`config.mk`:
```
export PLATFORM = asap7
export DESIGN_NAME = spi_mem_seq
export DESIGN_NICKNAME = d
export VERILOG_FILES = /design/src/rtl/spi_mem_seq.sv
export SDC_FILE = /design/constraint.sdc
export NUM_CORES = 1
export LEC_CHECK = 0
export BUFFER_PORTS_ARGS = -buffer_cell BUFx2_ASAP7_75t_R
export CORE_MARGIN = 1
export CORE_UTILIZATION = 52
export CORNER = TC
export CTS_BUF_LIST = BUFx4_ASAP7_75t_R
export CTS_CLUSTER_SIZE = 25
export DETAILED_ROUTE_END_ITERATION = 10
export HOLD_SLACK_MARGIN = 10.0
export PLACE_DENSITY = 0.85
export SLEW_MARGIN = 5
export SYNTH_ARGS = -nofsm -noshare
export SYNTH_HDL_FRONTEND = slang
export SYNTH_SLANG_ARGS = --single-unit
```
`constraint.sdc`:
```
# times in ps, capacitances in fF
create_clock -name clk -period 290 [get_ports clk]
set_input_delay 58 -clock clk [delete_from_list [all_inputs] [get_ports clk]]
set_output_delay 58 -clock clk [all_outputs]
set_load 1 [all_outputs]
```
`src/rtl/spi_mem_seq.sv`:
```
// rtl/spi_mem_seq.sv - serial-SRAM command sequencer driving a byte-level SPI shift engine
// Frames each request as opcode, address bytes MSB first, then one data byte.
module spi_mem_seq #(
    parameter int         ADDR_W    = 8,
    parameter logic [7:0] READ_CMD  = 8'h03,
    parameter logic [7:0] WRITE_CMD = 8'h02,
    parameter int         TIMEOUT   = 1024
) (
    input  logic              clk,
    input  logic              rst,
    input  logic              req_valid,
    output logic              req_ready,
    input  logic              req_write,
    input  logic [ADDR_W-1:0] req_addr,
    input  logic [7:0]        req_wdata,
    output logic              rsp_valid,
    output logic              rsp_err,
    output logic [7:0]        rsp_rdata,
    output logic              busy,
    output logic              sh_start,
    output logic [7:0]        sh_tx,
    output logic              sh_last,
    input  logic              sh_done,
    input  logic [7:0]        sh_rx
);
    localparam int NAB  = (ADDR_W + 7) / 8;
    localparam int BC_W = (NAB > 1) ? $clog2(NAB) : 1;
    localparam int WD_W = (TIMEOUT > 0) ? $clog2(TIMEOUT + 1) : 1;

    typedef enum logic [2:0] {
        S_IDLE,
        S_CMD,
        S_ADDR,
        S_DATA,
        S_RESP
    } state_t;

    state_t            state;
    state_t            state_n;
    logic              wait_ph;
    logic              wait_ph_n;
    logic              wr_q;
    logic [NAB*8-1:0]  addr_q;
    logic [7:0]        wdata_q;
    logic [7:0]        rdata_q;
    logic [BC_W-1:0]   byte_cnt;
    logic [WD_W-1:0]   wdog;
    logic              err_q;
    logic              byte_st;
    logic              accept;
    logic              done_ev;
    logic              timeout_ev;
    logic              addr_last;
    logic [7:0]        addr_byte;

    assign byte_st    = (state == S_CMD) || (state == S_ADDR) || (state == S_DATA);
    assign accept     = (state == S_IDLE) && req_valid;
    assign done_ev    = byte_st && wait_ph && sh_done;
    assign addr_last  = (byte_cnt == '0);
    // A late sh_done in the same cycle as expiry still completes the byte.
    assign timeout_ev = (TIMEOUT > 0) && byte_st && wait_ph && !sh_done
                        && (wdog >= WD_W'(TIMEOUT - 1));

    always_comb begin
        addr_byte = 8'h00;
        for (int i = 0; i < NAB; i++) begin
            if (byte_cnt == BC_W'(i)) begin
                addr_byte = addr_q[i*8 +: 8];
            end
        end
    end

    always_ff @(posedge clk or posedge rst) begin
        if (rst) begin
            state   <= S_IDLE;
            wait_ph <= 1'b0;
        end else begin
            state   <= state_n;
            wait_ph <= wait_ph_n;
        end
    end

    always_comb begin
        state_n   = state;
        wait_ph_n = wait_ph;
        case (state)
            S_IDLE: begin
                if (req_valid) begin
                    state_n   = S_CMD;
                    wait_ph_n = 1'b0;
                end
            end
            S_CMD, S_ADDR, S_DATA: begin
                if (!wait_ph) begin
                    wait_ph_n = 1'b1;
                end else if (sh_done) begin
                    wait_ph_n = 1'b0;
                    case (state)
                        S_CMD:   state_n = S_ADDR;
                        S_ADDR:  if (addr_last) state_n = S_DATA;
                        S_DATA:  state_n = S_RESP;
                        default: state_n = S_IDLE;
                    endcase
                end else if (timeout_ev) begin
                    state_n   = S_RESP;
                    wait_ph_n = 1'b0;
                end
            end
            S_RESP:  state_n = S_IDLE;
            default: state_n = S_IDLE;
        endcase
    end

    always_ff @(posedge clk or posedge rst) begin
        if (rst) begin
            wr_q     <= 1'b0;
            addr_q   <= '0;
            wdata_q  <= 8'h00;
            rdata_q  <= 8'h00;
            byte_cnt <= '0;
            wdog     <= '0;
            err_q    <= 1'b0;
        end else begin
            if (accept) begin
                wr_q    <= req_write;
                addr_q  <= (NAB*8)'(req_addr);
                wdata_q <= req_wdata;
                err_q   <= 1'b0;
            end
            // wdog counts cycles since the last sh_start, starting at 1.
            if (byte_st && !wait_ph) begin
                wdog <= WD_W'(1);
            end else if (byte_st) begin
                wdog <= wdog + 1'b1;
            end
            if (done_ev && (state == S_CMD)) begin
                byte_cnt <= BC_W'(NAB - 1);
            end else if (done_ev && (state == S_ADDR) && !addr_last) begin
                byte_cnt <= byte_cnt - 1'b1;
            end
            if (done_ev && (state == S_DATA) && !wr_q) begin
                rdata_q <= sh_rx;
            end
            if (timeout_ev) begin
                err_q   <= 1'b1;
                rdata_q <= 8'h00;
            end
        end
    end

    always_comb begin
        req_ready = (state == S_IDLE);
        busy      = (state != S_IDLE);
        sh_start  = byte_st && !wait_ph;
        sh_tx     = 8'h00;
        sh_last   = 1'b0;
        case (state)
            S_CMD:  sh_tx = wr_q ? WRITE_CMD : READ_CMD;
            S_ADDR: sh_tx = addr_byte;
            S_DATA: begin
                sh_tx   = wr_q ? wdata_q : 8'h00;
                sh_last = 1'b1;
            end
            // On abort, a lone sh_last lets the engine release chip-select.
            S_RESP:  sh_last = err_q;
            default: sh_last = 1'b0;
        endcase
        rsp_valid = (state == S_RESP);
        rsp_err   = (state == S_RESP) && err_q;
        rsp_rdata = rdata_q;
    end
endmodule

```
==> After elaboration in Yosys (flattened, before gate mapping) <==
Cells that the tools add are included.
{ "totals": {"romBits": 0, "mem_bits_rw": 0, "memories": 0, "output_inout_bits": 22, "register_bits": 42, "latchBits": 0, "input_bits": 29} }
{ "op_classes": {"n_lt_le_gt_ge": 1, "bitwise_logic": 0, "mul": 0, "shift": 0, "addsub": 2, "reduce_logical": 27, "eq_ne": 8, "mux": 25, "div": 0} }
{ "ops": {"columns": ["op", "n"], "rows": [
  ["$mux W8", 4],
  ["$pmux W8 S3", 1],
  ["$mux W11", 2],
  ["$mux W3", 5],
  ["$logic_and A1 B1 Y1", 12],
  ["$add A11 B1 Y11 const B", 1],
  ["$ge A11 B10 Y1 const B", 1],
  ["$reduce_bool A2 Y1", 5],
  ["$mux W1", 9],
  ["$pmux W3 S3", 1],
  ["$eq A3 B2 Y1 const B", 2],
  ["$pmux W3 S2", 1],
  ["$ne A2 B2 Y1 const B", 2],
  ["$ne A4 B4 Y1 const B", 1],
  ["$pmux W1 S2", 2],
  ["$reduce_and A4 Y1", 1],
  ["$eq A3 B1 Y1 const B", 1],
  ["$eq A3 B3 Y1 const B", 1],
  ["$logic_not A1 Y1", 3],
  ["$logic_not A3 Y1", 1],
  ["$ne A3 B3 Y1 const B", 1],
  ["$reduce_bool A3 Y1", 1],
  ["$reduce_or A3 Y1", 1],
  ["$logic_or A1 B1 Y1", 2],
  ["other kinds (2)", 2]
]} }

==> Depth between registers and ports, before layout <==
Gate-level depths: netlist of the first run.
{ "depth": {"ltp_word": 10, "ltp_mapped": 7} }

==> Worst setup path after synthesis of the first run <==
No wires, ideal clock.
{ "synth_timing": {"path_kind": "register to output", "from": "reg state[2]", "to": "out sh_tx[0]", "slack_ps": -10.2, "t_required_ps": 232.0, "path_stages_with_launch": 8, "path_buffers": 3, "arrival_ps": 242.2, "path_cell_list": "DFFASRHQNx1 > BUFx3 > INVx1 > BUFx2 > OR4x1 > BUFx2 > OA21x2 > OAI21x1"} }
{ "synth_between": {"elab_chain_len": 2, "word_cells_on_any_way": 4, "cone_classes": "eq/ne: 3; mux: 1"} }
{ "synth_rtl": {"columns": ["element", "line", "text"], "rows": [
  ["from (decl)", "38", "state_t state;"],
  ["from (signal assigned)", "78", "state <= state_n;"],
  ["$eq A3 B2 Y1 / $eq A3 B1 Y1 (equally long branches)", "157", "case (state)"],
  ["$pmux W8 S3 *", "157", null],
  ["to (decl)", "21", "output logic [7:0] sh_tx,"]
]} }
Every way passes the cells marked *; elsewhere a longest branch is shown, timed or not.

==> Final worst setup path of the first run <==
{ "layout_timing": {"from": "reg state[0]", "to": "out sh_tx[2]"} }
The elaborated chain is that of the path after synthesis.

==> results of run 1 <==
-- kinds of logic (layout without fill, tap and decap cells) --
group | after synthesis | after routing | share of synthesized area
simple gates | 64 | 64 | 0.1870
flops | 42 | 42 | 0.4851
xor+xnor | 4 | 4 | 0.01955
compound gates | 69 | 69 | 0.2394
buf+inv | 40 | 116 | 0.06753
other cells | 1 | 42 | 0.001333
-- final timing paths --
check	startpoint	cells after the start	to	slack (ps)
hold reg to reg	err_q	1	err_q	58
setup reg to reg	state[0]	9	err_q	4
setup / recovery	state[0]	5	sh_tx[2]	-33
max in group asynchronous	rst	3	wdog[7]	213
hold / removal	sh_rx[7]	2	rsp_rdata[7]	19
min in group asynchronous	rst	3	rsp_rdata[7]	37
-- registers in the layout, indices dropped and copies added, names as in the netlist --
name       count
addr_q         8
byte_cnt       1
err_q          1
rsp_rdata      8
state          3
wait_ph        1
wdata_q        8
wdog          11
wr_q           1
-- repair_timing --
item                                    4_1_cts  5_1_grt
resized for setup                            29        2
endpoints found under the setup margin       13       23
endpoints found under the hold margin         0        0
pin swaps                                     7        4
setup buffers                                13        3
-- placed cells by master (no fill, tap or decap), types with 2 or more instances in the layout --
cell / Yosys / routed
DFFASRHQNx1: 42 / 42
TIEHIx1: 1 / 42
BUFx2: 10 / 36
BUFx3: 3 / 36
OA21x2: 29 / 29
INVx1: 25 / 24
NAND2x1: 20 / 19
OAI21x1: 10 / 10
OR3x1: 9 / 9
AO22x1: 9 / 9
BUFx6f: 0 / 9
OAI22x1: 7 / 7
NOR2x1: 6 / 6
AO21x1: 7 / 6
AND2x2: 8 / 6
BUFx4: 0 / 6
OR5x1: 5 / 5
OR4x1: 5 / 5
AND4x1: 4 / 4
XOR2x2: 4 / 4
INVx2: 1 / 3
OA211x2: 3 / 3
AND2x4: 0 / 2
AO21x2: 1 / 2
OR2x2: 3 / 2
-- through the flow --
step                      hold slack, ps  cell area (um2)
final                              19.41            43.46
after global placement             57.86            40.39
after global routing               16.65            43.46
after floorplan                    54.65            34.64
after detailed placement           58.23            40.39
after CTS                          18.85            43.17
-- power by group through the flow --
stage	clock [mW]	sequential [mW]	combinational (mW)
2_1_floorplan	0	0.298	0.358
3_3_place_gp	0	0.310	0.443
3_5_place_dp	0	0.312	0.452
4_1_cts	0.0979	0.301	0.538
5_1_grt	0.104	0.305	0.576
6_report	0.0971	0.302	0.554
-- layer usage --
metal,up-vias,part of all wire,GRT usage
M1,946,-,-
M2,1394,0.35,0.1846
M3,149,0.53,0.1835
M4,34,0.082,0.02523
M5,0,0.038,0.03106
M6,0,0,0
M7,-,0,0
-- layout make-up --
type / instances / area share
Sequential cell: 42 / 0.3663
Multi-Input combinational cell: 137 / 0.3432
Timing Repair Buffer: 81 / 0.1630
Tie cell: 42 / 0.04227
Tap cell: 58 / 0.03891
Inverter: 27 / 0.02851
Clock buffer: 6 / 0.01409
Clock inverter: 2 / 0.003690
==> run metrics, run 1 <==
chip height=9.944 um; FF+latch area=15.92 um2; Final HPWL DP=492.1 um; Synth Area per Inst=0.1492 um2; Layout Cells excl Fill=395; Synth Flop Type=DFFASRHQNx1; M3 routed WL=364 um; Std-Cell Core Area=61.73 um2; Slew Limit Fails=0; die area=98.88 um2; Rel. slew slack=0.5882; Routed wire per std cell=1.734 um; Slowest-stage cell, CP=DFFASRHQNx1; placed insts=371; Psw=0.3609 mW; fin crit period=322.6 ps; IO Count=51; status=complete, but fails checks; Power, Total=0.9534 mW; first-pass GRT wire length=1.105 mm; leak pwr=32.83 nW; Worst Hold Class=primary input to register; Clk pwr share=0.102; Switching Share=0.3786; Power Dens Cells=21,940 mW/mm2; Slew @ Worst Pin=131.8 ps; Rows=29; critical-path cell list=INVx1 -> OR4x1 -> BUFx6f -> OAI22x1 -> BUFx3; #FFs+latches synth=42; CP arrival=265 ps; Tcrit/Tclk final=1.112; warnings from Yosys=1; top-count cell post-synth=DFFASRHQNx1; max cap viols=0; RSZ-0062 raised after global routing=true; cell taking the most area after synthesis=DFFASRHQNx1; CTS Sinks=42; crit start category=register; final hold violations=0; vias in the first global route=2,381; Detail Route Antenna Nets=0; CTS clk-pin slew, worst paths=24 ps; CTS Buf Count=5; CTS Buffer Depth=2; GR Overflow Total=0; die width=9.944 um; CP Buf/Inv Count=3; Area Overhead vs Synth=32.43%; Post-Route Utilization=0.7041; iteration-0 DRC count of the detailed router=31; Synth top cells by count=DFFASRHQNx1 (42), OA21x2 (29), INVx1 (25); critical path class=register to output port; initial core utilization=0.5317; vias after detailed routing=2,523; M4 routed WL=56 um; Worst-Skew Late Latency=56 ps; routed length on M2=238 um; Logic pwr share=0.581; library cells used by synthesis=30; Required @ worst endpoint=232 ps; failing checks=setup timing; Syn Std Cell Area=32.82 um2; vias per cell=6.387; diode count=0; gr usage total=0.08707; Sum Neg Setup Slack=-303.2 ps; sequential area share after synthesis=0.4851; cts hold-fix bufs=0; f_max=3.100 GHz; Worst VDD drop=0.004817 V; final-report setup violation count=13; Fillers=305; crit-path max cell delay=79 ps; DP Worst Slack=22.52 ps; Multi-input gate area=14.92 um2; gpl congestion=0.5820; Internal=0.5924 mW; CP endpoint kind=output port; clock skew=3.331 ps; crit path max fanout=7; share of cells above drive strength 1=0.4273; synth top area cells=DFFASRHQNx1 (49%), OA21x2 (9.0%), NAND2x1 (5.3%); Port Buf Inserts=50; area share of the largest cell type after synthesis=0.4851; sequential power share=0.317; largest net degree at the start of global routing=43; TritonCTS clock tree=done; final net count=365; drt drc=0; drt total wl=685 um; Setup WS post-layout=-32.56 ps; DR pass1 iterations=4; H-tree Lvls=2; Top delay family on crit path=flip-flops; FFs w/ async S/R, synth=1.000; Synth Instances=220; CTS Root Cell=BUFx4
Power figures use the tool's default switching activity.
==> run 2: changes to the inputs <==
Settings changed: ABC_AREA from default to 1, TNS_END_PERCENT from default to 5.
==> run 2 against run 1 <==
Effect of this change: the run still ends with setup timing unresolved; critical path depth stayed put; worst hold slack better by 9.1 ps; combinational power is 18% lower; register-to-register slack worse by 6 ps; cell count is 4.8% higher; via count is 2.1% lower; critical endpoint is now sh_tx[1].
==> run metrics, run 2 <==
Std-Cell Core Area=62.58 um2; top-count cell post-synth=INVx1; die area=100.4 um2; xor/xnor share of the synthesized area=0.009586; crit path max fanout=7; failing checks=setup timing; CTS Buf Count=5; Power Dens Cells=19,670 mW/mm2; final hold violations=0; Tcrit/Tclk final=1.070; final net count=384; CP arrival=252 ps; Rows=29; Slew Limit Fails=0; fin crit period=310.2 ps; RSZ-0062 raised after global routing=true; Rel. slew slack=0.5740; most common cell after layout, fill and taps aside=INVx1; TritonCTS clock tree=done; CTS Root Cell=BUFx4; max FFs per register=11; gpl congestion=0.5673; most used routing layer=M2; Setup WS post-layout=-20.23 ps; Adder-Cell Fraction of Synth Area=0; CP endpoint kind=output port; simple-gate area share of the yosys netlist=0.2144; crit start category=register; grt M3 use=0.1719; CTS Buffer Depth=2; area share of the largest cell type after synthesis=0.4758; Port Buf Inserts=50; Area Overhead vs Synth=27.84%; vias after detailed routing=2,470; synth top area cells=DFFASRHQNx1 (48%), AND3x1 (7.3%), INVx1 (6.8%); initial core utilization=0.5347; Synth top cells by count=INVx1 (52), DFFASRHQNx1 (42), AND3x1 (28); IO Count=51; post-route cell area=42.78 um2; library cells used by synthesis=30; compound-gate portion of the synthesized area=0.1991; Synth Flop Type=DFFASRHQNx1; vias in the first global route=2,443; sequential area share after synthesis=0.4758; Routed wire per std cell=1.611 um; Required @ worst endpoint=232 ps; Largest Register=wdog; Detail Route Antenna Nets=0; share of cells above drive strength 1=0.2809; Fillers=336; Synth Area per Inst=0.1344 um2; f_max=3.223 GHz; Worst VDD drop=0.005065 V; Final HPWL DP=488 um; status=complete, but fails checks; vias per cell=5.966; gr usage total=0.08627; M4 GRT Util=0.03673; CTS Sinks=42; H-tree Lvls=2; Worst Hold Class=primary input to async pin; DR pass1 iterations=4; warnings from Yosys=1; critical path class=register to output port; diode count=0; die width=10.02 um; Post-Route Utilization=0.6836; #FFs+latches synth=42; cell area after placement=40.69 um2; drt total wl=667 um; drt drc=0; FFs w/ async S/R, synth=1.000; GR Util M2=0.1810; Worst-Skew Late Latency=57 ps; most frequent cells in the layout=INVx1 (52), BUFx2 (43), DFFASRHQNx1 (42), TIEHIx1 (42), AND3x1 (25); final-report setup violation count=19; DP Worst Slack=14.79 ps; chip height=10.02 um; first-pass GRT wire length=1.101 mm; leak pwr=29.64 nW; iteration-0 DRC count of the detailed router=47; CTS clk-pin slew, worst paths=25 ps; Slew @ Worst Pin=136.3 ps; Synth Instances=249; GR Overflow Total=0; main combinational cell family by area after synthesis=simple AND/OR/NAND/NOR gates; max cap viols=0; clock skew=4.155 ps; Syn Std Cell Area=33.46 um2; cts hold-fix bufs=0; cell taking the most area after synthesis=DFFASRHQNx1; largest net degree at the start of global routing=28
-- run 2: changes by cell type after synthesis, moves of 6 or more --
cell	before	now
AO22x1	9	1
AOI21x1	1	7
AO21x1	7	23
INVx1	25	52
AO32x1	0	9
OA21x2	29	3
NAND2x1	20	12
AND3x1	1	28
-- run 2: cells by family after synthesis --
family,count (synthesis)
buffers and inverters,66
other,1
DFF,42
AOI/OAI and AO/OA,62
and+or+nand+nor,76
xor gates and xnor gates,2
-- run 2: timing repair --
action	in CTS	in global routing
setup buffers	7	1
resized for setup	15	4
setup endpoints to repair	12	26
pin swaps	2	3
gates cloned	1	0
-- run 2: metrics by stage --
step,instances,TNS [ps],power [mW],hold WS (ps)
finish,414,-214.5,0.8415,28.50
global route,414,-417.1,0.8737,28.55
detailed placement,397,0,0.6954,56.88
CTS,413,-197.9,0.8323,28.93
global placement,397,0,0.6883,56.42
floorplan,290,0,0.6092,54.75
-- run 2: cell type report --
class | count | area, um2 | share of cell area
Sequential cell | 42 | 15.92 | 0.3722
Multi-Input combinational cell | 140 | 14.32 | 0.3347
Timing Repair Buffer | 69 | 5.701 | 0.1333
Inverter | 55 | 2.522 | 0.05896
Tie cell | 42 | 1.837 | 0.04294
Tap cell | 58 | 1.691 | 0.03954
Clock buffer | 7 | 0.7144 | 0.01670
Clock inverter | 1 | 0.07290 | 0.001704
-- run 2: path summary, 6_finish.rpt --
| path | slack, ps | startpoint | cells after the start | end |
|---|---|---|---|---|
| setup / recovery | -20 | state[0] | 5 | sh_tx[1] |
| hold / removal | 29 | rst | 2 | rsp_rdata[1] |
| setup reg to reg | -1 | state[2] | 8 | rsp_rdata[1] |
| hold reg to reg | 56 | rsp_rdata[2] | 1 | rsp_rdata[2] |
| max in group asynchronous | 173 | rst | 3 | wdog[9] |
| min in group clk | 29 | sh_rx[1] | 4 | rsp_rdata[1] |
-- run 2: power breakdown --
part	switching, mW	total, mW	internal (mW)
clock	0.0544	0.0992	0.0448
combinational	0.247	0.452	0.205
sequential	0.0428	0.290	0.247
total	0.344	0.842	0.498
-- run 2: metal layers --
metal | wire (um) | vias up
M6 | 0 | 0
M5 | 25 | 0
M1 | - | 979
M4 | 90 | 24
M2 | 223 | 1298
M7 | 0 | -
M3 | 328 | 169
-- run 2: worst max-delay path, cell delays in order, from the launching register on --
cell and delay [ps]:
DFFASRHQNx1 61, BUFx6f 23, AND3x2 39, BUFx3 25
AO32x1 24, BUFx2 20
==> run 3: changes to the inputs <==
Settings changed: BUFFER_PORTS_ARGS -buffer_cell BUFx2_ASAP7_75t_R to default, CORE_UTILIZATION 52 to 57, DONT_BUFFER_PORTS from default to 1, PLACE_DENSITY 0.85 to 0.8.
Clock period 290 ps to 350 ps, I/O delays scaled along.
==> run 3 against run 2 <==
Effect of this change: the run now ends clean; worst hold slack got worse by 7.0 ps; via count fell by 8.9%; flip-flop and latch count did not move; critical path type unchanged.
==> run metrics, run 3 (synthesis results as in run 2) <==
Routed wire per std cell=1.706 um; Detail Route Antenna Nets=0; final hold violations=0; Required @ worst endpoint=280 ps; Slew @ Worst Pin=120.9 ps; most used routing layer=M2; iteration-0 DRC count of the detailed router=31; diode count=0; max FFs per register=11; post_cts resized=0; Final HPWL DP=443.3 um; max cap viols=0; cell area after placement=36.41 um2; clock skew=3.462 ps; most common cell after layout, fill and taps aside=INVx1; critical path class=register to output port; TritonCTS clock tree=done; Slew Limit Fails=0; CP endpoint kind=output port; CP arrival=277 ps; leak pwr=22.21 nW; Post-Route Utilization=0.6456; fin crit period=347.4 ps; Setup WS post-layout=2.562 ps; chip height=9.661 um; initial core utilization=0.5813; crit path max fanout=11; status=finished, final reports clean; worst hold slack=21.45 ps; Tcrit/Tclk final=0.9927; Worst VDD drop=0.003591 V; grt M3 use=0.1536; M4 GRT Util=0.04626; post-CTS setup buffers=0; GR Overflow Total=0; Std-Cell Core Area=57.56 um2; H-tree Lvls=2; IO Count=51; Power Dens Cells=16,340 mW/mm2; vias per cell=6.481; gr usage total=0.08398; Area Overhead vs Synth=11.07%; cts hold-fix bufs=0; Worst-Skew Late Latency=57 ps; drt total wl=592 um; crit start category=register; CTS Buffer Depth=2; most frequent cells in the layout=INVx1 (52), DFFASRHQNx1 (42), TIEHIx1 (42); critical-path cell list=INVx1 -> AND3x1 -> AND2x2 -> AO221x1; post-route cell area=37.16 um2; drt drc=0; Sum Neg Setup Slack=0 ps; DP Worst Slack=67.30 ps; vias in the first global route=2,062; final net count=319; vias after detailed routing=2,249; Slowest-stage cell, CP=DFFASRHQNx1; first-pass GRT wire length=958 um; placed insts=339; largest net degree at the start of global routing=43; Power, Total=0.6073 mW; GR Util M2=0.1820; Largest Register=wdog; DR pass1 iterations=4; Port Buf Inserts=0; Rows=28; CTS clk-pin slew, worst paths=26 ps; share of cells above drive strength 1=0.1065; Layout Cells excl Fill=347; Worst Hold Class=primary input to register; gpl congestion=0.5436; CTS Root Cell=BUFx4; die width=9.661 um; Rel. slew slack=0.6222; CTS Sinks=42; final-report setup violation count=0; die area=93.33 um2; RSZ-0062 raised after global routing=true; crit-path max cell delay=71 ps; f_max=2.878 GHz; CTS Buf Count=5
## run 3: per-layer routing
| metal | routed length (um) | share of wire |
|---|---|---|
| M2 | 203 | 0.34 |
| M3 | 270 | 0.46 |
| M4 | 91 | 0.15 |
| M5 | 26 | 0.044 |
| M6 | 0 | 0 |
| M7 | 0 | 0 |
## run 3: final cells by class
type | instances | area [um2]
multi-input combinational | 140 | 14.16
tie | 42 | 1.837
sequential | 42 | 15.92
clock inverter | 3 | 0.2479
clock buffer | 5 | 0.5103
timing repair buffer | 4 | 0.3499
tap | 56 | 1.633
fill | 299 | 20.40
inverter | 55 | 2.508
## run 3: final timing paths
check	startpoint	to	slack (ps)	cells after the start
min in group asynchronous	rst	rsp_rdata[4]	33	2
worst min-delay path	sh_rx[5]	rsp_rdata[5]	21	3
max in group asynchronous	rst	wdog[7]	286	2
worst min register to register	rsp_rdata[2]	rsp_rdata[2]	55	1
worst max register to register	state[0]	state[1]	64	7
worst max-delay path	state[1]	sh_tx[0]	3	4
## run 3: where the power goes
part           internal, mW  switching, mW  total, mW
logic                 0.107          0.170      0.277
registers             0.205         0.0460      0.251
clock network        0.0299         0.0494     0.0793
total                 0.342          0.266      0.607
## run 3: critical path: cells and delay by family (launching register included)
kind	cells	cell delay, ps
and+or+nand+nor	2	92
DFF	1	71
buffers and inverters	1	28
AOI/OAI and AO/OA	1	27
